## config.mk

```make
export PLATFORM = asap7
export DESIGN_NAME = obstacle_spawner
export DESIGN_NICKNAME = d
export VERILOG_FILES = /design/src/rtl/obstacle_spawner.sv
export SDC_FILE = /design/constraint.sdc
export NUM_CORES = 1
export LEC_CHECK = 0
export BUFFER_PORTS_ARGS = -buffer_cell BUFx2_ASAP7_75t_R
export CORE_UTILIZATION = 54
export CORNER = WC
export CTS_CLUSTER_SIZE = 10
export DETAILED_ROUTE_END_ITERATION = 8
export GPL_TIMING_DRIVEN = 1
export PLACE_DENSITY = 0.77
export SLEW_MARGIN = 20
export SYNTH_ARGS = -nofsm -noshare
export SYNTH_HDL_FRONTEND = slang
export SYNTH_SLANG_ARGS = --single-unit
```

## constraint.sdc

```tcl
# times in ps, capacitances in fF
create_clock -name clk -period 474 [get_ports clk]
set_input_delay 47.4 -clock clk [delete_from_list [all_inputs] [get_ports clk]]
set_output_delay 47.4 -clock clk [all_outputs]
set_load 10 [all_outputs]
```

## src/rtl/obstacle_spawner.sv

```systemverilog
// Obstacle spawner: random frame gap, then a 13-bit restoring mod
// of rnd by range produces a spawn position offered over valid/ack.
module obstacle_spawner #(
  parameter int MIN_GAP  = 8,
  parameter int GAP_BITS = 4
) (
  input  logic        clk,
  input  logic        rst,
  input  logic        enable,
  input  logic        frame_tick,
  input  logic [12:0] rnd,
  input  logic [10:0] range,
  input  logic        spawn_ack,
  output logic        spawn_valid,
  output logic [10:0] spawn_y,
  output logic        busy,
  output logic [7:0]  spawn_count
);

  typedef enum logic [1:0] {
    IDLE,
    GAP,
    CALC,
    OFFER
  } state_t;

  state_t      state, state_n;
  logic [8:0]  gap_cnt;
  logic [8:0]  gap_load;
  logic [12:0] cap_rnd;
  logic [10:0] cap_range;
  logic [11:0] rem;
  logic [3:0]  bit_cnt;
  logic [12:0] sh;
  logic        ge;
  logic        tick_last;
  logic        calc_done;

  assign gap_load  = 9'(MIN_GAP) + 9'(rnd[GAP_BITS-1:0]);
  assign sh        = {rem, cap_rnd[12]};
  assign ge        = sh >= {2'b00, cap_range};
  assign tick_last = frame_tick && (gap_cnt == 9'd1);
  assign calc_done = bit_cnt == 4'd13;

  assign busy        = state != IDLE;
  assign spawn_valid = state == OFFER;

  always_comb begin
    state_n = state;
    unique case (state)
      IDLE:  if (enable) state_n = GAP;
      GAP: begin
        if (!enable)        state_n = IDLE;
        else if (tick_last) state_n = CALC;
      end
      CALC:  if (calc_done) state_n = OFFER;
      OFFER: if (spawn_ack) state_n = enable ? GAP : IDLE;
    endcase
  end

  always_ff @(posedge clk) begin
    if (rst) state <= IDLE;
    else     state <= state_n;
  end

  // Bit cycles run at bit_cnt 0..12; the extra cycle at 13 publishes.
  always_ff @(posedge clk) begin
    if (rst) begin
      gap_cnt     <= '0;
      cap_rnd     <= '0;
      cap_range   <= '0;
      rem         <= '0;
      bit_cnt     <= '0;
      spawn_y     <= '0;
      spawn_count <= '0;
    end else begin
      unique case (state)
        IDLE: begin
          if (enable) gap_cnt <= gap_load;
        end
        GAP: begin
          if (enable && frame_tick) begin
            gap_cnt <= gap_cnt - 9'd1;
            if (gap_cnt == 9'd1) begin
              cap_rnd   <= rnd;
              cap_range <= range;
              rem       <= '0;
              bit_cnt   <= '0;
            end
          end
        end
        CALC: begin
          if (calc_done) begin
            spawn_y <= (cap_range == 11'd0) ? 11'd0 : rem[10:0];
          end else begin
            rem     <= ge ? 12'(sh - {2'b00, cap_range}) : sh[11:0];
            cap_rnd <= {cap_rnd[11:0], 1'b0};
            bit_cnt <= bit_cnt + 4'd1;
          end
        end
        OFFER: begin
          if (spawn_ack) begin
            spawn_count <= spawn_count + 8'd1;
            gap_cnt     <= gap_load;
          end
        end
      endcase
    end
  end

endmodule

```

## asap7_excerpts/config.mk

```make
# From asap7/config.mk (excerpt)
# A value set with ?= is a default, which the design's own settings replace.
export DONT_USE_CELLS          = *x1p*_ASAP7* *xp*_ASAP7*
export DONT_USE_CELLS          += SDF* ICG*
export IO_PLACER_H             ?= M4
export IO_PLACER_V             ?= M5
export MIN_ROUTING_LAYER       ?= M2
export MIN_CLK_ROUTING_LAYER   ?= M4
export MAX_ROUTING_LAYER       ?= M7
```

## asap7_excerpts/tech.lef

```lef
# From asap7/lef/asap7_tech_1x_201209.lef (excerpt)
LAYER M1
  TYPE ROUTING ;
  DIRECTION VERTICAL ;
  PITCH 0.036 ;
  WIDTH 0.018 ;
END M1
LAYER M2
  TYPE ROUTING ;
  DIRECTION HORIZONTAL ;
  WIDTH 0.018 ;
  PITCH 0.045 0.036 ;
END M2
LAYER M3
  TYPE ROUTING ;
  DIRECTION VERTICAL ;
  PITCH 0.036 ;
  WIDTH 0.018 ;
END M3
LAYER M4
  TYPE ROUTING ;
  DIRECTION HORIZONTAL ;
  PITCH 0.048 ;
  WIDTH 0.024 ;
END M4
LAYER M5
  TYPE ROUTING ;
  DIRECTION VERTICAL ;
  PITCH 0.048 ;
  WIDTH 0.024 ;
END M5
LAYER M6
  TYPE ROUTING ;
  DIRECTION HORIZONTAL ;
  PITCH 0.064 ;
  WIDTH 0.032 ;
END M6
LAYER M7
  TYPE ROUTING ;
  DIRECTION VERTICAL ;
  PITCH 0.064 ;
  WIDTH 0.032 ;
  TYPE ROUTING ;
  DIRECTION VERTICAL ;
END M7
# From asap7/lef/asap7sc7p5t_28_R_1x_220121a.lef (excerpt)
SITE asap7sc7p5t
  CLASS CORE ;
  SIZE 0.054 BY 0.270 ;
END asap7sc7p5t
```

## asap7_excerpts/setRC.tcl

```tcl
# From asap7/setRC.tcl (excerpt)
# kohm/um and fF/um, for estimates until the routed wires are extracted.
set_layer_rc -layer M2 -resistance 4.62311E-02 -capacitance 1.84542E-01
set_layer_rc -layer M3 -resistance 3.63251E-02 -capacitance 1.53955E-01
set_layer_rc -layer M4 -resistance 2.03083E-02 -capacitance 1.89434E-01
set_layer_rc -layer M5 -resistance 1.93005E-02 -capacitance 1.71593E-01
set_layer_rc -layer M6 -resistance 1.18619E-02 -capacitance 1.76146E-01
set_layer_rc -layer M7 -resistance 1.25311E-02 -capacitance 1.47030E-01
set_wire_rc -signal -resistance 3.23151E-02 -capacitance 1.73323E-01
set_wire_rc -clock -resistance 5.13971E-02 -capacitance 1.44549E-01
```

## asap7_excerpts/cells.lib

```liberty
/* Parts of the Liberty data used for synthesis and timing (excerpt, values as in the source).
   Cells: for some kinds of gate, the type with the most total area after synthesis of run 1. Some
   cells of the worst setup path after synthesis of run 1 are included. Some of that path's arcs
   have their delay table, with only the index points near the path's slews and loads. Of an arc's
   conditions, only those that set its delay on the path are kept. Units and nominal conditions, the
   same in each file, are given once. Everything else is left out. */
/* asap7/lib/NLDM/asap7sc7p5t_AO_RVT_SS_nldm_211120.lib.gz */
library (asap7sc7p5t_AO_RVT_SS_nldm_211120) {
  delay_model : table_lookup;
  capacitive_load_unit (1,ff);
  leakage_power_unit : "1pW";
  time_unit : "1ps";
  voltage_unit : "1V";
  input_threshold_pct_fall : 50;
  input_threshold_pct_rise : 50;
  nom_temperature : 100;
  nom_voltage : 0.63;
  output_threshold_pct_fall : 50;
  output_threshold_pct_rise : 50;
  slew_lower_threshold_pct_fall : 10;
  slew_lower_threshold_pct_rise : 10;
  slew_upper_threshold_pct_fall : 90;
  slew_upper_threshold_pct_rise : 90;
  operating_conditions (PVT_0P63V_100C) {
    process : 1;
    temperature : 100;
    voltage : 0.63;
  }
  lu_table_template (delay_template_7x7_x1) {
    variable_1 : input_net_transition;
    variable_2 : total_output_net_capacitance;
  }
  cell (AO21x1_ASAP7_75t_R) {
    area : 0.08748;
    pin (Y) {
      direction : output;
      function : "(A1 * A2) + (B)";
      timing () {
        related_pin : "A2";
        timing_sense : positive_unate;
        timing_type : combinational;
        cell_rise (delay_template_7x7_x1) {
          index_1 ("5, 10, 20");
          index_2 ("0.72, 1.44, 2.88");
          values ( \
            "24.4655, 29.6977, 39.3113", \
            "25.9485, 31.1672, 40.7861", \
            "29.2245, 34.4322, 44.0687" \
          );
        }
      }
    }
    pin (A1) {
      direction : input;
      capacitance : 0.514506;
      rise_capacitance : 0.514506;
      fall_capacitance : 0.50706;
    }
    pin (A2) {
      direction : input;
      capacitance : 0.528252;
      rise_capacitance : 0.528014;
      fall_capacitance : 0.528252;
    }
    pin (B) {
      direction : input;
      capacitance : 0.529141;
      rise_capacitance : 0.525341;
      fall_capacitance : 0.529141;
    }
  }
}
/* asap7/lib/NLDM/asap7sc7p5t_INVBUF_RVT_SS_nldm_220122.lib.gz */
library (asap7sc7p5t_INVBUF_RVT_SS_nldm_211120) {
  cell (INVx1_ASAP7_75t_R) {
    area : 0.04374;
    leakage_power () {
      value : 707.158;
    }
    pin (Y) {
      direction : output;
      function : "!A";
    }
    pin (A) {
      direction : input;
      capacitance : 0.578766;
      rise_capacitance : 0.578766;
      fall_capacitance : 0.578112;
    }
  }
}
/* asap7/lib/NLDM/asap7sc7p5t_OA_RVT_SS_nldm_211120.lib.gz */
library (asap7sc7p5t_OA_RVT_SS_nldm_211120) {
  cell (OA211x2_ASAP7_75t_R) {
    area : 0.11664;
    leakage_power () {
      value : 2244.72;
    }
    pin (Y) {
      direction : output;
      function : "(A1 * B * C) + (A2 * B * C)";
    }
    pin (A1) {
      direction : input;
      capacitance : 0.452518;
      rise_capacitance : 0.450054;
      fall_capacitance : 0.452518;
    }
    pin (A2) {
      direction : input;
      capacitance : 0.481403;
      rise_capacitance : 0.481403;
      fall_capacitance : 0.480953;
    }
    pin (B) {
      direction : input;
      capacitance : 0.364942;
      rise_capacitance : 0.364942;
      fall_capacitance : 0.359935;
    }
    pin (C) {
      direction : input;
      capacitance : 0.375156;
      rise_capacitance : 0.375156;
      fall_capacitance : 0.368269;
    }
  }
}
/* asap7/lib/NLDM/asap7sc7p5t_SEQ_RVT_SS_nldm_220123.lib */
library (asap7sc7p5t_SEQ_RVT_SS_nldm_220123) {
  lu_table_template (delay_template_7x7) {
    variable_1 : input_net_transition;
    variable_2 : total_output_net_capacitance;
  }
  cell (DFFHQNx1_ASAP7_75t_R) {
    area : 0.2916;
    leakage_power () {
      value : 3148.24;
    }
    pin (QN) {
      direction : output;
      function : "IQN";
      timing () {
        related_pin : "CLK";
        timing_sense : non_unate;
        timing_type : rising_edge;
        cell_fall (delay_template_7x7) {
          index_1 ("5, 10");
          index_2 ("1.44, 2.88, 5.76, 11.52");
          values ( \
            "77.2515, 90.3294, 109.369, 140.568", \
            "79.0601, 92.1511, 111.196, 142.39" \
          );
        }
      }
    }
    pin (CLK) {
      direction : input;
      capacitance : 0.446638;
      rise_capacitance : 0.446567;
      fall_capacitance : 0.446638;
    }
    pin (D) {
      direction : input;
      capacitance : 0.524726;
      rise_capacitance : 0.524726;
      fall_capacitance : 0.518657;
    }
    ff (IQN,IQNN) {
      clocked_on : "CLK";
      next_state : "!D";
    }
  }
}
/* asap7/lib/NLDM/asap7sc7p5t_SIMPLE_RVT_SS_nldm_211120.lib.gz */
library (asap7sc7p5t_SIMPLE_RVT_SS_nldm_211120) {
  lu_table_template (delay_template_7x7_x1) {
    variable_1 : input_net_transition;
    variable_2 : total_output_net_capacitance;
  }
  cell (AND2x2_ASAP7_75t_R) {
    area : 0.08748;
    leakage_power () {
      value : 2258.46;
    }
    pin (Y) {
      direction : output;
      function : "(A * B)";
      timing () {
        related_pin : "B";
        timing_sense : positive_unate;
        timing_type : combinational;
        cell_rise (delay_template_7x7_x1) {
          index_1 ("10, 20, 40");
          index_2 ("1.44, 2.88, 5.76");
          values ( \
            "29.6422, 35.3243, 45.3045", \
            "32.8624, 38.5289, 48.544", \
            "39.1545, 44.7979, 54.791" \
          );
        }
      }
    }
    pin (A) {
      direction : input;
      capacitance : 0.447496;
      rise_capacitance : 0.447496;
      fall_capacitance : 0.437154;
    }
    pin (B) {
      direction : input;
      capacitance : 0.490388;
      rise_capacitance : 0.489888;
      fall_capacitance : 0.490388;
    }
  }
  cell (MAJx2_ASAP7_75t_R) {
    area : 0.13122;
    pin (Y) {
      direction : output;
      function : "(A * B) + (A * C) + (B * C)";
      timing () {
        related_pin : "C";
        timing_sense : positive_unate;
        timing_type : combinational;
        when : "(!A * B)";
        cell_fall (delay_template_7x7_x1) {
          index_1 ("10, 20, 40, 80");
          index_2 ("1.44, 2.88, 5.76");
          values ( \
            "42.5983, 48.054, 56.9269", \
            "45.5792, 51.0205, 59.9099", \
            "50.9122, 56.3438, 65.2047", \
            "59.708, 65.3224, 74.3325" \
          );
        }
      }
    }
    pin (A) {
      direction : input;
      capacitance : 0.55588;
      rise_capacitance : 0.555594;
      fall_capacitance : 0.55588;
    }
    pin (B) {
      direction : input;
      capacitance : 1.04623;
      rise_capacitance : 1.03783;
      fall_capacitance : 1.04623;
    }
    pin (C) {
      direction : input;
      capacitance : 0.882621;
      rise_capacitance : 0.882621;
      fall_capacitance : 0.880914;
    }
  }
  cell (XNOR2x2_ASAP7_75t_R) {
    area : 0.16038;
    leakage_power () {
      value : 3279.96;
    }
    pin (Y) {
      direction : output;
      function : "(A * B) + (!A * !B)";
    }
    pin (A) {
      direction : input;
      capacitance : 0.902191;
      rise_capacitance : 0.901377;
      fall_capacitance : 0.902191;
    }
    pin (B) {
      direction : input;
      capacitance : 0.858791;
      rise_capacitance : 0.858791;
      fall_capacitance : 0.773648;
    }
  }
  cell (XOR2x2_ASAP7_75t_R) {
    area : 0.16038;
    pin (Y) {
      direction : output;
      function : "(A * !B) + (!A * B)";
      timing () {
        related_pin : "B";
        timing_sense : negative_unate;
        timing_type : combinational;
        when : "A";
        cell_rise (delay_template_7x7_x1) {
          index_1 ("20, 40");
          index_2 ("1.44, 2.88");
          values ( \
            "53.2917, 59.2748", \
            "59.9333, 65.8999" \
          );
        }
      }
    }
    pin (A) {
      direction : input;
      capacitance : 0.847255;
      rise_capacitance : 0.783507;
      fall_capacitance : 0.847255;
    }
    pin (B) {
      direction : input;
      capacitance : 0.901156;
      rise_capacitance : 0.901156;
      fall_capacitance : 0.893152;
    }
  }
}
```

* Word-level counts from Yosys, hierarchy flattened
Cells that the tools add are included.
** Word-level totals
- Bits in latches :: 0
- Input bits :: 29
- Bits in read-only memories :: 0
- RAM bits :: 0
- Logic and storage cells :: 64
- Memories :: 0
- Output and inout bits :: 21
- Flip-flop bits (word level) :: 70
** Cells by class
- Bitwise operators :: 0
- Shifts and indexed selects :: 0
- Multiply operators :: 0
- Equal/unequal tests :: 12
- Reductions and logical operators :: 13
- $add $sub $neg :: 5
- Divide/modulo/power cells :: 0
- Mux-type cells :: 25
- $lt $le $gt $ge :: 1
** Operators with widths (number)
- $mux 12 :: 4
- $mux 13 :: 3
- $mux 9 :: 3
- $pmux 9 s3 :: 1
- $pmux 13 s2 :: 1
- $pmux 12 s2 :: 1
- $ge 13x11->1 :: 1
- $mux 4 :: 3
- $ne 2x2->1 const B :: 6
- $reduce_and 4->1 :: 3
- $sub 12x11->12 :: 1
- $logic_not 11->1 :: 1
- $mux 11 :: 1
- $mux 2 :: 5
- $eq 9x1->1 const B :: 1
- $sub 9x1->9 const B :: 1
- $add 8x1->8 const B :: 1
- $pmux 2 s4 :: 1
- $pmux 4 s2 :: 1
- $add 4x4->5 const A :: 1
- $add 4x1->4 const B :: 1
- $eq 2x2->1 const B :: 2
- $eq 4x4->1 const B :: 1
- $reduce_and 2->1 :: 2
- 8 further kinds :: 10

* Longest topological paths before layout
Gate-level depths: netlist of run 1.
- Depth in word-level cells :: 5
- Mapped depth :: 11
- Gate-level depth less buffers :: 9

* Worst setup path after synthesis of run 1
No wires, ideal clock.
- Kind :: reg2reg
- From :: reg cap_range[0]
- To :: reg rem[6]
- Cell stages (with the launch flop) :: 11
- Path slack :: -29.8 ps
- Arrival time :: 476.5 ps
- Required time :: 446.7 ps
- Path buffers :: 1
- Library setup time :: 27.3 ps
- Period minus slack after synthesis :: 503.8 ps
- Cell sequence :: DFFHQNx1 INVx1 AND2x2 FAx1 MAJx2 MAJx2 AO32x1 XOR2x2 AO21x1 AO32x1 BUFx3
** Between the ends
- Word-level cells in the longest chain between the ends :: 4
- Elaborated cells on any way between the ends :: 5
- Those cells by class :: add/sub (1); order compare (1); mux (3)
** Ends and longest elaborated chain
- start: declaration :: RTL line 31 : logic [10:0] cap_range;
- start signal: assignment :: RTL line 86 : cap_range <= range;
- $sub 12x11->12 or $ge 13x11->1 (tied branches) :: RTL line 96, 41
- $mux 12 (*) :: RTL line 96 : rem <= ge ? 12'(sh - {2'b00, cap_range}) : sh[11:0];
- $mux 12 (*) :: RTL line 93 : if (calc_done) begin
- $pmux 12 s2 (*) :: RTL line 77 : unique case (state)
- end signal: assignment :: RTL line 96
- end: declaration :: RTL line 32 : logic [11:0] rem;
Mark *: on every way between the ends. The rest lies on a longest branch, timed or not. The select of a mux whose other input is x is not followed.
A chain may end at the register's enable or synchronous reset.

* Final worst setup path of run 1
- From :: reg rem[4]
- To :: reg rem[6]
** Between the ends
- Word-level cells in the longest chain between the ends :: 4
- Elaborated cells on any way between the ends :: 5
- Those cells by class :: add/sub (1); order compare (1); mux (3)
** Ends and longest elaborated chain (RTL line)
- $sub 12x11->12 or $ge 13x11->1 (tied branches) :: 96, 41
- $mux 12 (*) :: 96
- $mux 12 (*) :: 93
- $pmux 12 s2 (*) :: 77
Marks and branches as above.

* Cells and area after synthesis of run 1, for the excerpt's cell types
** Instances and area
- DFFHQNx1 :: number 70, total area 20.412 um^2
- AND2x2 :: number 34, total area 2.974 um^2
- OA211x2 :: number 23, total area 2.683 um^2
- INVx1 :: number 55, total area 2.406 um^2
- XNOR2x2 :: number 15, total area 2.406 um^2
- AO21x1 :: number 22, total area 1.925 um^2
- XOR2x2 :: number 4, total area 0.642 um^2
- MAJx2 :: number 4, total area 0.525 um^2
- types not in the excerpt (39) :: number 251, total area 27.192 um^2
- total :: number 478, total area 61.163 um^2

* Cell delays on the worst setup path before layout of run 1
No wires, ideal clock.
** Launch
- Kind :: reg2reg
- Clock arrival at the launching flip-flop :: 0.0 ps
** Arc by arc
- DFFHQNx1 :: timing arc CLK->QN, edges rise->fall, input slew 0.0 ps, load 3.69 fF, arc delay 93.9 ps
- INVx1 :: timing arc A->Y, edges fall->rise, input slew 62.5 ps, load 1.00 fF, arc delay 27.1 ps
- AND2x2 :: timing arc B->Y, edges rise->rise, input slew 32.3 ps, load 1.39 fF, arc delay 36.5 ps
- FAx1 :: timing arc CI->CON, edges rise->fall, input slew 19.0 ps, load 1.65 fF, arc delay 33.0 ps
- MAJx2 :: timing arc C->Y, edges fall->fall, input slew 58.4 ps, load 0.88 fF, arc delay 52.8 ps
- MAJx2 :: timing arc C->Y, edges fall->fall, input slew 16.5 ps, load 2.47 fF, arc delay 48.4 ps
- AO32x1 :: timing arc A3->Y, edges fall->fall, input slew 25.3 ps, load 0.89 fF, arc delay 51.1 ps
- XOR2x2 :: timing arc B->Y, edges fall->rise, input slew 20.4 ps, load 0.53 fF, arc delay 49.6 ps
- AO21x1 :: timing arc A2->Y, edges rise->rise, input slew 13.9 ps, load 0.37 fF, arc delay 24.7 ps
- AO32x1 :: timing arc B2->Y, edges rise->rise, input slew 14.4 ps, load 0.59 fF, arc delay 34.0 ps
- BUFx3 :: timing arc A->Y, edges rise->rise, input slew 21.7 ps, load 0.52 fF, arc delay 25.4 ps
** End of the path
- Arrival time :: 476.5 ps
- Required time :: 446.7 ps
- Path slack :: -29.8 ps

==> run summary, run 1 <==
TritonCTS built the clock tree. For this run, the total global-route usage over all layers was measured as 9.03%. The detailed router finished its first iteration with 117 violations. The checks that failed: setup timing. Summed over all nets, wire length on M4 after detailed routing comes to 98 um.

In the routed design, unresolved DRC markers number 0. In this run, flip-flops and latches consume 46.5% of the power. The clock network is responsible for 37.2% of the overall power.

The run gives 611 as the final layout net count. The path class of the tightest hold or removal check is input pin to register. Dividing the final minimum period by the clock period gives 101%. The number of port buffers is 49, and the synthesis-to-finish area growth is 19.4%.

The tools report the routed wire length on M3 as 593 um. The tool flagged a number of max-cap violations equal to 0. Kind of end point of the critical path: a register. Dominant cell by count in the synthesized netlist: DFFHQNx1.

For the pin with the worst max-slew slack, the measured transition is 135 ps. The data arrival time of the critical path came out at 562 ps. The path with the worst hold slack has its endpoint at cap_range[5]. The worst setup path is launched from a register. The tree is rooted in a BUFx2. The tightest hold path in the finished design has a slack of 9.86 ps.

Counting the fill cells in the layout gives 566. The floorplan row count is 39. The analysis attributes to cell leakage a power of 1.06 uW. The wire length the detailed router placed on M2 is 458 um, and the area of the multi-input gates is 34.6 sq um.

The number of nets in the synthesized netlist is 508. Data on the critical path is required at its endpoint by 556 ps. The highest fanout seen on the critical path works out to 6. The synthesized design contains 70 register bits. The post-route worst setup slack was -6.15 ps; the cell depth of the worst flop-to-flop path was 8.

The average size of a mapped cell is 0.128 sq um. The post-route antenna net violation count is 0, and the clock slew seen by the registers of the worst setup and hold paths is 68 ps. After detailed routing, the average wire length per cell comes to 1.78 um.

The fraction of post-synthesis cell area in the top cell type by area was 33.4%; the TritonCTS buffer count was 9. In this run the cell area measured after placement is 66.7 sq um. Setup violations remaining at the end of the flow were counted as 2. The post-synthesis instance total was 478; the placement-stage worst setup slack was 12.9 ps. The worst hold path begins at range[5]. The worst setup path is of the register to register kind. The total net switching power is 87.9 uW.

By area the synthesized netlist is led by DFFHQNx1 33%, AND2x2 4.9%, OA211x2 4.4%. The longest clock path from root to sink contains 2 buffers. From left edge to right edge, the die measures 12.6 um.

The clock drives 70 sinks. The count of inserted antenna diode cells was 0. The summed instance area of the synthesized netlist is 61.2 sq um, and the number of max-slew violations in the final report is 0. First-pass GRT wire length: 1.89 mm. The finished cells cover 73.0 sq um.

The run gives 54.9% as the effective utilization at floorplan. The clock period minus worst slack was 480 ps; the yosys synthesis warning count was 1. The total area of sequential cells is 20.4 sq um, and the via count normalized by instance count is 6.87. Global routing finished with a remaining overflow of 0. In this run the top signal layer used is M5. The global placement routability congestion was 0.589; the number of primary I/O pins was 50. The share of the Yosys chip area taken by registers is 33.4%.

The worst register-to-register path begins at rem[4]. Total count of hold-check failures in the final report: 0. Cell internal power was estimated by the tool at 223 uW. The H-tree generated during clock tree synthesis spans 3 levels. Derived from the worst setup path, the maximum achievable clock frequency is 2080 MHz. Ranked by instance count, the synthesized netlist is headed by 70 x DFFHQNx1, 55 x INVx1, 34 x AND2x2, 29 x BUFx2, 27 x NAND2x1. The setup check on the worst reg-to-reg path leaves a slack of -6 ps.

Of all flip-flops after synthesis, the portion carrying an async set or reset was 0%. Of the total power, combinational logic draws 16.3%. Worst-case headroom to the max-slew limit: 57.7%. The endpoint identified for the worst register-to-register timing path is rem[6].

The pin count of the biggest net entering global routing was 32. Summed over all instances, the cell type with the most area after synthesis is DFFHQNx1. Once layout is complete, the utilization of the core stands at 65.5%. Distinct cell type count after synthesis: 47. The worst-case IR drop observed on VDD is 0.00494 V.

For this design the ratio of total power to cell area is 4270 nW/um^2. The number of global-route vias before repair was 4,150; the area of the core was 111 sq um. The floorplan step set the die height to 12.6 um. The number of vias in the routed layout is 4,564. For this block, the routed nets add up to 1.19 mm of wire. Cells with a size suffix above 1 make up 49.7% of the layout. The area enclosed by the die boundary came out at 160 sq um. Setup repair after global routing could not meet its margin everywhere. The instance count along the most critical hold path is 3, and the maximum clock skew at final layout is 12.5 ps.

The first detailed-routing pass ran for 3 iterations. The tools report the source-to-sink clock delay at the later pin of the worst-skew pair as 106 ps. Detailed placement ended at an HPWL of 877 um.

The flow ran to the end, but the final reports show violations. Proportion of total power due to net switching: 28.2%. For this run, the leading register cell type out of synthesis is DFFHQNx1.
[cell usage in the layout, fill, tap and decap left out, types with 9 or more instances in the layout]
master / instances
BUFx2: 141
DFFHQNx1: 70
INVx1: 54
AND2x2: 34
NAND2x1: 27
OA211x2: 23
AO21x1: 22
AND3x1: 19
OA21x2: 19
NOR2x1: 18
XNOR2x2: 15
AO32x1: 12
OAI22x1: 12
OR3x1: 11
OA22x2: 11
OAI21x1: 9
OR2x2: 9
[final cells by class]
type                       instances  area share [%]
multi-input combinational        305            47.4
tap                               78            3.11
clock inverter                     5            1.90
sequential                        70            27.9
inverter                          58            3.63
clock buffer                      11            2.10
timing repair buffer             137            13.9
[repair_timing]
item / 4_1_cts / 5_1_grt
endpoints found under the hold margin: 23 / 16
hold buffers: 18 / 16
setup endpoints to repair: 0 / 11
setup buffers: 0 / 8
resized for setup: 0 / 4
[critical path, cell delays in order, from the launching register on]
cell and delay (ps):
DFFHQNx1 111, INVx1 39, AO22x1 50, AO32x2 64
AOI21x1 49, BUFx6f 43, OA211x2 39, AO21x1 24
AO32x1 35
[state kept, by name (all words and copies together) (netlist names)]
register	flops
cap_rnd	13
rem	12
cap_range	11
spawn_y	11
gap_cnt	9
spawn_count	8
bit_cnt	4
state	2
[worst max-delay path by stage]
stage                      start      to  slack [ps]  cells past startpoint
finish                    rem[4]  rem[6]          -6                      8
detailed placement  cap_range[1]  rem[6]          13                      8
global route              rem[7]  rem[6]         -10                      8
floorplan           cap_range[0]  rem[8]         -25                     10
CTS                 cap_range[1]  rem[6]           1                      8
global placement    cap_range[1]  rem[6]          13                      8
[power groups by stage]
stage	sequential (uW)	clock (uW)	combinational [uW]
floorplan	150	0	38.6
global placement	151	0	44.6
detailed placement	151	0	45.0
CTS	145	117	47.1
global route	145	121	52.9
finish	145	116	50.8
[metal layers]
metal | up-vias | track usage, %
M6 | 0 | 0
M7 | - | 0
M5 | 0 | 2.78
M1 | 1829 | -
M4 | 42 | 2.71
M2 | 2445 | 20.6
M3 | 248 | 18.1
[through the flow]
stage | setup TNS, ps | total power, uW | instances
2_1_floorplan | -80.3 | 188 | 478
3_3_place_gp | 0 | 195 | 606
3_5_place_dp | 0 | 196 | 606
4_1_cts | 0 | 309 | 640
5_1_grt | -50.5 | 319 | 664
6_report | -9.18 | 312 | 664
[cell families (layout without fill, tap and decap cells)]
| kind of cell | after synthesis | after routing | share of synthesized area [%] |
|---|---|---|---|
| AOI/OAI and AO/OA | 137 | 137 | 27.2 |
| xor gates and xnor gates | 23 | 23 | 6.13 |
| adders and majority gates | 6 | 6 | 1.43 |
| DFF | 70 | 70 | 33.4 |
| and+or+nand+nor | 139 | 139 | 21.4 |
| buffers and inverters | 103 | 211 | 10.5 |
No activity file was read; power rests on OpenSTA's default activity.
==> inputs of run 2 (changes only) <==
- ABC_AREA: unset -> 1
==> run 2 against run 1 <==
- the flow now finishes without violations
- cell area decreased by 2.5%
- critical endpoint is now rem[1]
- power increased to 2.5 times the previous value
- register-to-register slack improved by 22 ps
- largest cell class unchanged
- clock power increased by 15%
- final cell count increased by 2.7%
- first-iteration DRC count decreased by 41%
==> run summary, run 2 <==
The total net switching power is 343 uW (+290%). The run gives 1.00 uW (-5.6%) as the total leakage power. The run finished with clean final reports. In this run the critical register-to-register path is launched from rem[6]. The most common cell after layout, fill and taps aside was INVx1.

The average size of a mapped cell was 0.115 sq um (-9.9%); the fraction of layout instances using a drive strength above 1 was 36.3% (-13 points). The yosys synthesis warning count is 1 (unchanged). The final layout net count was 630 (+3.1%). Leaving out fill and tap cells, the most frequent cells in the layout are 90 x INVx1, 70 x DFFHQNx1, 69 x BUFx2, 58 x NAND2x1, 41 x AOI21x1. Proportion of power drawn by flip-flops and latches: 24.5% (-22 points).

The tools report the hold path startpoint as spawn_ack. The number of buffers inserted for hold repair after clock tree synthesis was 0 (-18); the summed instance area of the synthesized netlist was 63.2 sq um (+3.3%). For the number of global-route vias before repair, the log shows 4,260 (+2.7%). The maximum root-to-sink buffer count is 2 (unchanged), and the cell depth of the worst flop-to-flop path is 10 (+2). The library cell occupying the most area in the post-synthesis netlist was DFFHQNx1. The clock network fraction of total power came out at 16.8% (-20 points). The highest fanout seen on the critical path was 5 (-1); the height of the chip was 12.8 um (+1.4%).

The fraction of post-synthesis cell area in the top cell type by area works out to 32.3% (-1.1 points). The run gives 858 um (-2.1%) as the placed wire-length estimate. The number of port buffers came out at 49 (unchanged).

The commonest cells after synthesis are 93 x INVx1, 70 x DFFHQNx1, 61 x NAND2x1, 41 x AOI21x1, 37 x AND2x2. The main combinational cell family by area after synthesis was compound AO/OA/AOI/OAI gates. For the critical path data required time, the log shows 541 ps (-15 ps). The logs give 526 ps (-37 ps) for the data arrival time of the critical path and 39 (unchanged) for the floorplan row count. The area of the core was 113 sq um (+1.5%); the source-to-sink clock delay at the later pin of the worst-skew pair was 95 ps (-12 ps). The run gives 9 (unchanged) as the TritonCTS buffer count. The effective utilization at floorplan came out at 55.9% (+0.98 points). The tools report the pin count of the biggest net entering global routing as 31 (-3.1%). For the maximum level of the CTS H-tree, the log shows 3 (unchanged).

The run gives 0 (unchanged) as the leftover overflow at the end of global routing. The design internal power is 450 uW (+100%). By instance count, the leading cell after synthesis is INVx1. The post-synthesis compound-gate area fraction is 27.0% (-0.18 points).

The run gives 0 (unchanged) as the total count of hold-check failures in the final report. The transition time at the pin with the least slew margin came out at 185 ps (+49.8 ps). Synthesized netlist net count: 578 (+14%). The cell at the root of the clock tree was BUFx4. The area enclosed by the die boundary came out at 164 sq um (+2.8%).

Fraction of the cycle the final worst path needs: 96.7% (-4.6 points). The worst setup path is captured at a register. The tools report the global placement routability congestion as 0.543 (-7.8%). The run gives 548 (+15%) as the post-synthesis instance total. The number of DRC markers after the initial detailed-route iteration is 69 (-41%).

The logs give 0 (unchanged) for the count of inserted antenna diode cells and 0.00745 V (+51%) for the largest vdd supply drop. The filler cell count in the final layout was 604 (+6.7%); the slack of the worst reg-to-reg path was 16 ps (+22 ps). The end of the worst register-to-register path is rem[1]. The clock slew seen by the registers of the worst setup and hold paths is 37 ps (-31 ps). The run gives 0 (unchanged) as the max-cap violation count. The clock sink count came out at 70 (unchanged). By area the synthesized netlist is led by DFFHQNx1 32%, NAND2x1 8.4%, AOI21x1 7.6%. For the detailed-route DRC error count, the log shows 0 (unchanged). The most used flip-flop cell after synthesis is DFFHQNx1. Worst-case headroom to the max-slew limit: 42.1% (-16 points). The number of vias in the routed layout came out at 4,469 (-2.1%).

The fraction of the mapped netlist area in adder cells came out at 0.738% (-0.69 points). The share of the core filled with cells came out at 63.0% (-2.6 points). For the number of primary I/O pins, the log shows 50 (unchanged). The post-route antenna net violation count is 0 (unchanged), and the routed wirelength normalized by instance count is 1.67 um (-6.6%). Flip-flop count of the largest register after layout: 13 (unchanged). The largest registers in the layout are cap_rnd x13, rem x12. The run gives 32.3% (-1.1 points) as the sequential-to-total area share from yosys stat. The class of the most critical setup path was register to register. The async set-or-reset flop fraction in the synthesized netlist is 0% (unchanged), and the distinct cell type count after synthesis is 33 (-30%). The area of the multi-input gates was 35.6 sq um (+2.8%); the instance count along the most critical hold path was 3 (unchanged). Ranked by flip-flop count, first place goes to cap_rnd.

The tools report the total wirelength of the detailed-routed design as 1.14 mm (-4.1%). The placement-stage worst setup slack is 4.37 ps (-8.52 ps), and the share of the synthesized netlist area taken by xor and xnor gates is 4.34% (-1.8 points). Simple-gate area share of the yosys netlist: 23.8% (+2.4 points). The run gives 2180 MHz (+4.8%) as the achievable clock frequency. The run gives 2 (-1) as the count of TritonRoute iterations in the first routing pass. The synthesis-to-finish area growth is 12.7%. The run gives 0 (unchanged) as the number of max-slew violations in the final report.

The number of setup violations in the final report came out at 0 (-2). The clock period minus worst slack was 458 ps (-21.9 ps). The relative contribution of combinational cells to total power is 58.8% (+42 points), and the via count normalized by instance count is 6.55 (-4.7%). The horizontal extent of the die works out to 12.8 um (+1.4%). The worst setup path is launched from a register. The overall fraction of global-route tracks in use came out at 8.81% (-0.23 points). The synthesized flop and latch total was 70 (unchanged); the proportion of total power due to net switching was 43.2% (+15 points).

The power density normalized to cell area is 11,100 nW/um^2 (+160%), and the total area of sequential cells is 20.4 sq um (unchanged). Maximum clock skew at final layout: 7.17 ps (-5.30 ps). For the post-route worst setup slack, the log shows 15.7 ps (+21.9 ps).

The tightest min-delay check is of the input pin to register type. TritonCTS built the clock tree. The run gives 1.88 mm (-0.84%) as the first-pass GRT wire length. The worst hold path terminates at spawn_count[0].
-- run 2: power groups by stage --
| stage | logic (uW) | clock network [uW] | registers, uW |
|---|---|---|---|
| finish | 466 | 133 | 194 |
| global route | 489 | 139 | 196 |
| CTS | 457 | 134 | 194 |
| detailed placement | 449 | 0 | 201 |
| global placement | 446 | 0 | 201 |
| floorplan | 408 | 0 | 201 |
-- run 2: cells by family after synthesis --
kind of cell,Yosys count
flip-flops,70
XOR/XNOR,17
buffers and inverters,138
AND/OR/NAND/NOR,165
AO/OA/AOI/OAI,155
adder cells (fa/ha/maj),3
-- run 2: layout make-up --
class                   count  share of cell area, %
clock inverters             1                  0.164
inverters                 102                   6.55
repair buffers             77                   8.13
clock buffers              14                   3.38
flip-flops and latches     70                   28.7
well taps                  78                   3.19
multi-input cells         340                   49.9
-- run 2: critical path, cell delays in order (launching register included) --
cell and delay, ps:
DFFHQNx1 99, XNOR2x2 70, INVx3 19, NOR2x1 23, INVx1 33, NOR2x2 31, NAND3x1 46, NAND2x2 37
AOI21x1 28, OAI21x1 23, AOI21x1 20
-- run 2: metrics by stage --
stage	total power, uW	cells	hold slack (ps)	TNS (ps)	area, sq um
after floorplan	609	548	67.9	0	63.3
after global placement	646	659	87.8	0	67.9
after detailed placement	650	659	91.1	0	67.9
after CTS	785	675	5.91	0	70.6
after global routing	823	682	3.19	-0.664	71.2
final	794	682	9.45	0	71.2
-- run 2: timing repair --
| action | in CTS | in global routing |
|---|---|---|
| cloned | 0 | 0 |
| gates resized for setup | 1 | 4 |
| endpoints found under the setup margin | 6 | 16 |
| pin swaps | 0 | 1 |
| hold endpoints to repair | 0 | 0 |
| setup buffers | 1 | 7 |
-- run 2: per-layer routing --
layer	GRT usage (%)	share of wire, %	vias to the layer above	wire length (um)
M3	17.4	49	204	553
M1	-	-	1834	-
M2	19.1	39	2382	442
M7	0	0	-	0
M4	2.53	8.0	49	91
M5	4.06	4.3	0	49
M6	0	0	0	0
-- run 2: worst max-delay path by stage --
| stage | from | endpoint | slack (ps) | cells after the start |
|---|---|---|---|---|
| finish | rem[6] | rem[1] | 16 | 10 |
| global route | rem[6] | rem[7] | -0.6 | 10 |
| CTS | cap_range[8] | rem[7] | 5 | 11 |
| detailed placement | rem[2] | rem[10] | 4 | 11 |
| global placement | rem[8] | rem[7] | 4 | 11 |
| floorplan | state[0] | gap_cnt[0] | 9 | 8 |
==> inputs of run 3 (changes only) <==
- PLACE_DENSITY: 0.77 -> 0.74
- clock period: 474 -> 530 ps (I/O delays scaled with it)
==> run 3 against run 2 <==
- hold slack improved by 6.6 ps
- first-iteration DRC count fell by 30%
- wire length fell by 3.1%
- largest power group unchanged
==> run summary, run 3 (synthesis gave the netlist of run 2 again) <==
The power density normalized to cell area was 9740 nW/um^2 (-13%). The library cell used most frequently in the layout, excluding fill and tap cells, is INVx1. The proportion of total power due to net switching came out at 44.3% (+1.1 points).

The run gives 37 (+19%) as the pin count of the biggest net entering global routing. The total wirelength of the detailed-routed design is 1.10 mm (-3.1%), and the final layout net count is 616 (-2.2%). Relative contribution of combinational cells to total power: 59.0% (+0.2 points). Routed wirelength normalized by instance count: 1.65 um (-1.2%). The flow ran to the end, and the final reports show no timing, DRC or antenna violations. The effective utilization at floorplan was 55.9% (unchanged); the clock slew seen by the registers of the worst setup and hold paths was 36 ps (-2 ps). The clock sink count was 70 (unchanged). The fraction of layout instances using a drive strength above 1 was 33.7% (-2.6 points); the fraction of the cycle the final worst path needs was 90.7% (-6.0 points). STA classifies the critical path startpoint as a register.

STA classifies the critical path endpoint as a register. The setup fix buffers added after clock tree synthesis was 0 (-1). Relative to the synthesized area, the layout overhead comes to 9.71%. The count of instances resized after the clock tree is built was 0 (-1).

The number of DRC markers after the initial detailed-route iteration was 48 (-30%). The number of global-route vias before repair came out at 4,235 (-0.59%). The run gives 0.959 uW (-4.5%) as the total leakage power. The worst setup path is of the register to register kind. The logs give 0 (unchanged) for the total count of hold-check failures in the final report and 50 (unchanged) for the number of primary I/O pins. The maximum root-to-sink buffer count was 2 (unchanged).

The logs give 6.63 ps (-0.532 ps) for the maximum clock skew at final layout and 3 (unchanged) for the maximum level of the CTS H-tree. The logs give 0 (unchanged) for the leftover overflow at the end of global routing and 676 uW (-15%) for the final total power. The height of the chip came out at 12.8 um (unchanged). In this run the clock root is driven by a BUFx4. TritonCTS buffer count: 9 (unchanged). The first-pass GRT wire length is 1.83 mm (-2.7%). TritonCTS built the clock tree.

The run gives 0 (unchanged) as the number of buffers inserted for hold repair after clock tree synthesis. The number of max-slew violations in the final report was 0 (unchanged). Setup TNS: 0 ps (unchanged). The highest fanout seen on the critical path was 5 (unchanged). The tools report the max-cap violation count as 0 (unchanged). The count of inserted antenna diode cells is 0 (unchanged), and the flip-flop count of the largest register after layout is 13 (unchanged).

The logs give 0 (unchanged) for the detailed-route DRC error count and 653 (-0.91%) for the count of placed standard cells including taps. For the floorplan row count, the log shows 39 (unchanged). The transition time at the pin with the least slew margin was 191 ps (+5.72 ps). Proportion of power drawn by flip-flops and latches: 26.0% (+1.5 points). The placed wire-length estimate is 846 um (-1.5%). The count of TritonRoute iterations in the first routing pass is 2 (unchanged), and the clock period minus worst slack is 481 ps (+22.5 ps).

Setup repair after global routing left no endpoint under its margin. The design internal power is 375 uW (-17%). The via count normalized by instance count is 6.52 (-0.43%), and the number of vias in the routed layout is 4,365 (-2.3%). In the final layout, the registers with the most flip-flops are cap_rnd x13, rem x12.

For the source-to-sink clock delay at the later pin of the worst-skew pair, the log shows 94 ps (about the same). The total net switching power was 299 uW (-13%). The largest vdd supply drop was 0.00575 V (-23%). Clock network fraction of total power: 14.9% (-1.9 points). The data arrival time of the critical path was 550 ps (+24 ps).

The overall fraction of global-route tracks in use is 8.56% (-0.25 points), and the worst-case headroom to the max-slew limit is 40.3% (-1.8 points). For the filler cell count in the final layout, the log shows 633 (+4.8%). In the layout the commonest cells are 92 x INVx1, 70 x DFFHQNx1, 61 x NAND2x1, 61 x BUFx2, 41 x AOI21x1.

The tools report the post-route antenna net violation count as 0 (unchanged). More flip-flops sit in one register than any other, and that register is cap_rnd. The area enclosed by the die boundary was 164 sq um (unchanged).

In this run the worst hold path is classified as input pin to register. The run gives 113 sq um (unchanged) as the area of the core. The minimum hold slack is 16.0 ps (+6.59 ps), and the count of non-filler cells in the finished layout is 669 (-1.9%). The run gives 0 (unchanged) as the number of setup violations in the final report.

The horizontal extent of the die was 12.8 um (unchanged). The logs give 2080 MHz (-4.7%) for the achievable clock frequency and 0.560 (+3.0%) for the global placement routability congestion. The critical path data required time is 599 ps (+58 ps), and the number of port buffers is 49 (unchanged).
-- run 3: changes by cell type in the layout (fill, tap and decap cells not counted), moves of 3 or more --
cell,delta
NAND2x1,+3
BUFx3,-5
BUFx2,-8
BUFx4f,+3
NAND2x2,-3
-- run 3: worst max-delay path, cell delays in order (launching register included) --
cell      delay (ps)
DFFHQNx1          91
INVx1             47
NAND2x1           30
NAND2x1           29
NOR2x1            26
INVx1             33
NOR2x2            30
NAND3x1           41
NAND2x1           46
NAND2x1           39
OAI21x1           23
AOI21x1           20
-- run 3: metrics by stage --
step                      instance area (sq um)  utilization, %  setup slack [ps]
final                                      69.3            61.3              49.2
after CTS                                  69.3            61.3              48.8
after detailed placement                   67.2            59.4              57.3
after global routing                       69.3            61.3              20.9
after global placement                     67.2            59.4              61.0
after floorplan                            63.2               -              32.8
-- run 3: worst paths after layout --
path / start / end / slack, ps / cells past startpoint
setup / recovery: cap_range[8] / rem[7] / 49 / 11
hold / removal: spawn_ack / spawn_count[0] / 16 / 3
setup reg to reg: cap_range[8] / rem[7] / 49 / 11
hold reg to reg: spawn_count[7] / spawn_count[7] / 89 / 1
-- run 3: layer usage --
metal,wire length (um),GRT usage [%],vias up,share of wire (%)
M6,0,0,0,0
M1,-,-,1806,-
M4,95,2.62,46,8.6
M2,418,18.7,2323,38
M5,40,3.41,0,3.6
M3,547,17.1,190,50
M7,0,0,-,0
-- run 3: cell type report --
cell class                      instances  area [sq um]  share of cell area [%]
Multi-Input combinational cell        340          35.3                    50.9
Sequential cell                        70          20.4                    29.4
Clock buffer                           14          1.91                    2.75
Tap cell                               78          2.27                    3.28
Timing Repair Buffer                   63          4.62                    6.67
Inverter                              102          4.64                    6.69
Clock inverter                          2         0.204                   0.294
-- run 3: power groups by stage --
stage	clock [uW]	sequential, uW	combinational [uW]
after floorplan	0	179	364
after global placement	0	181	394
after detailed placement	0	181	398
after CTS	103	176	400
after global routing	107	177	420
final	101	176	399
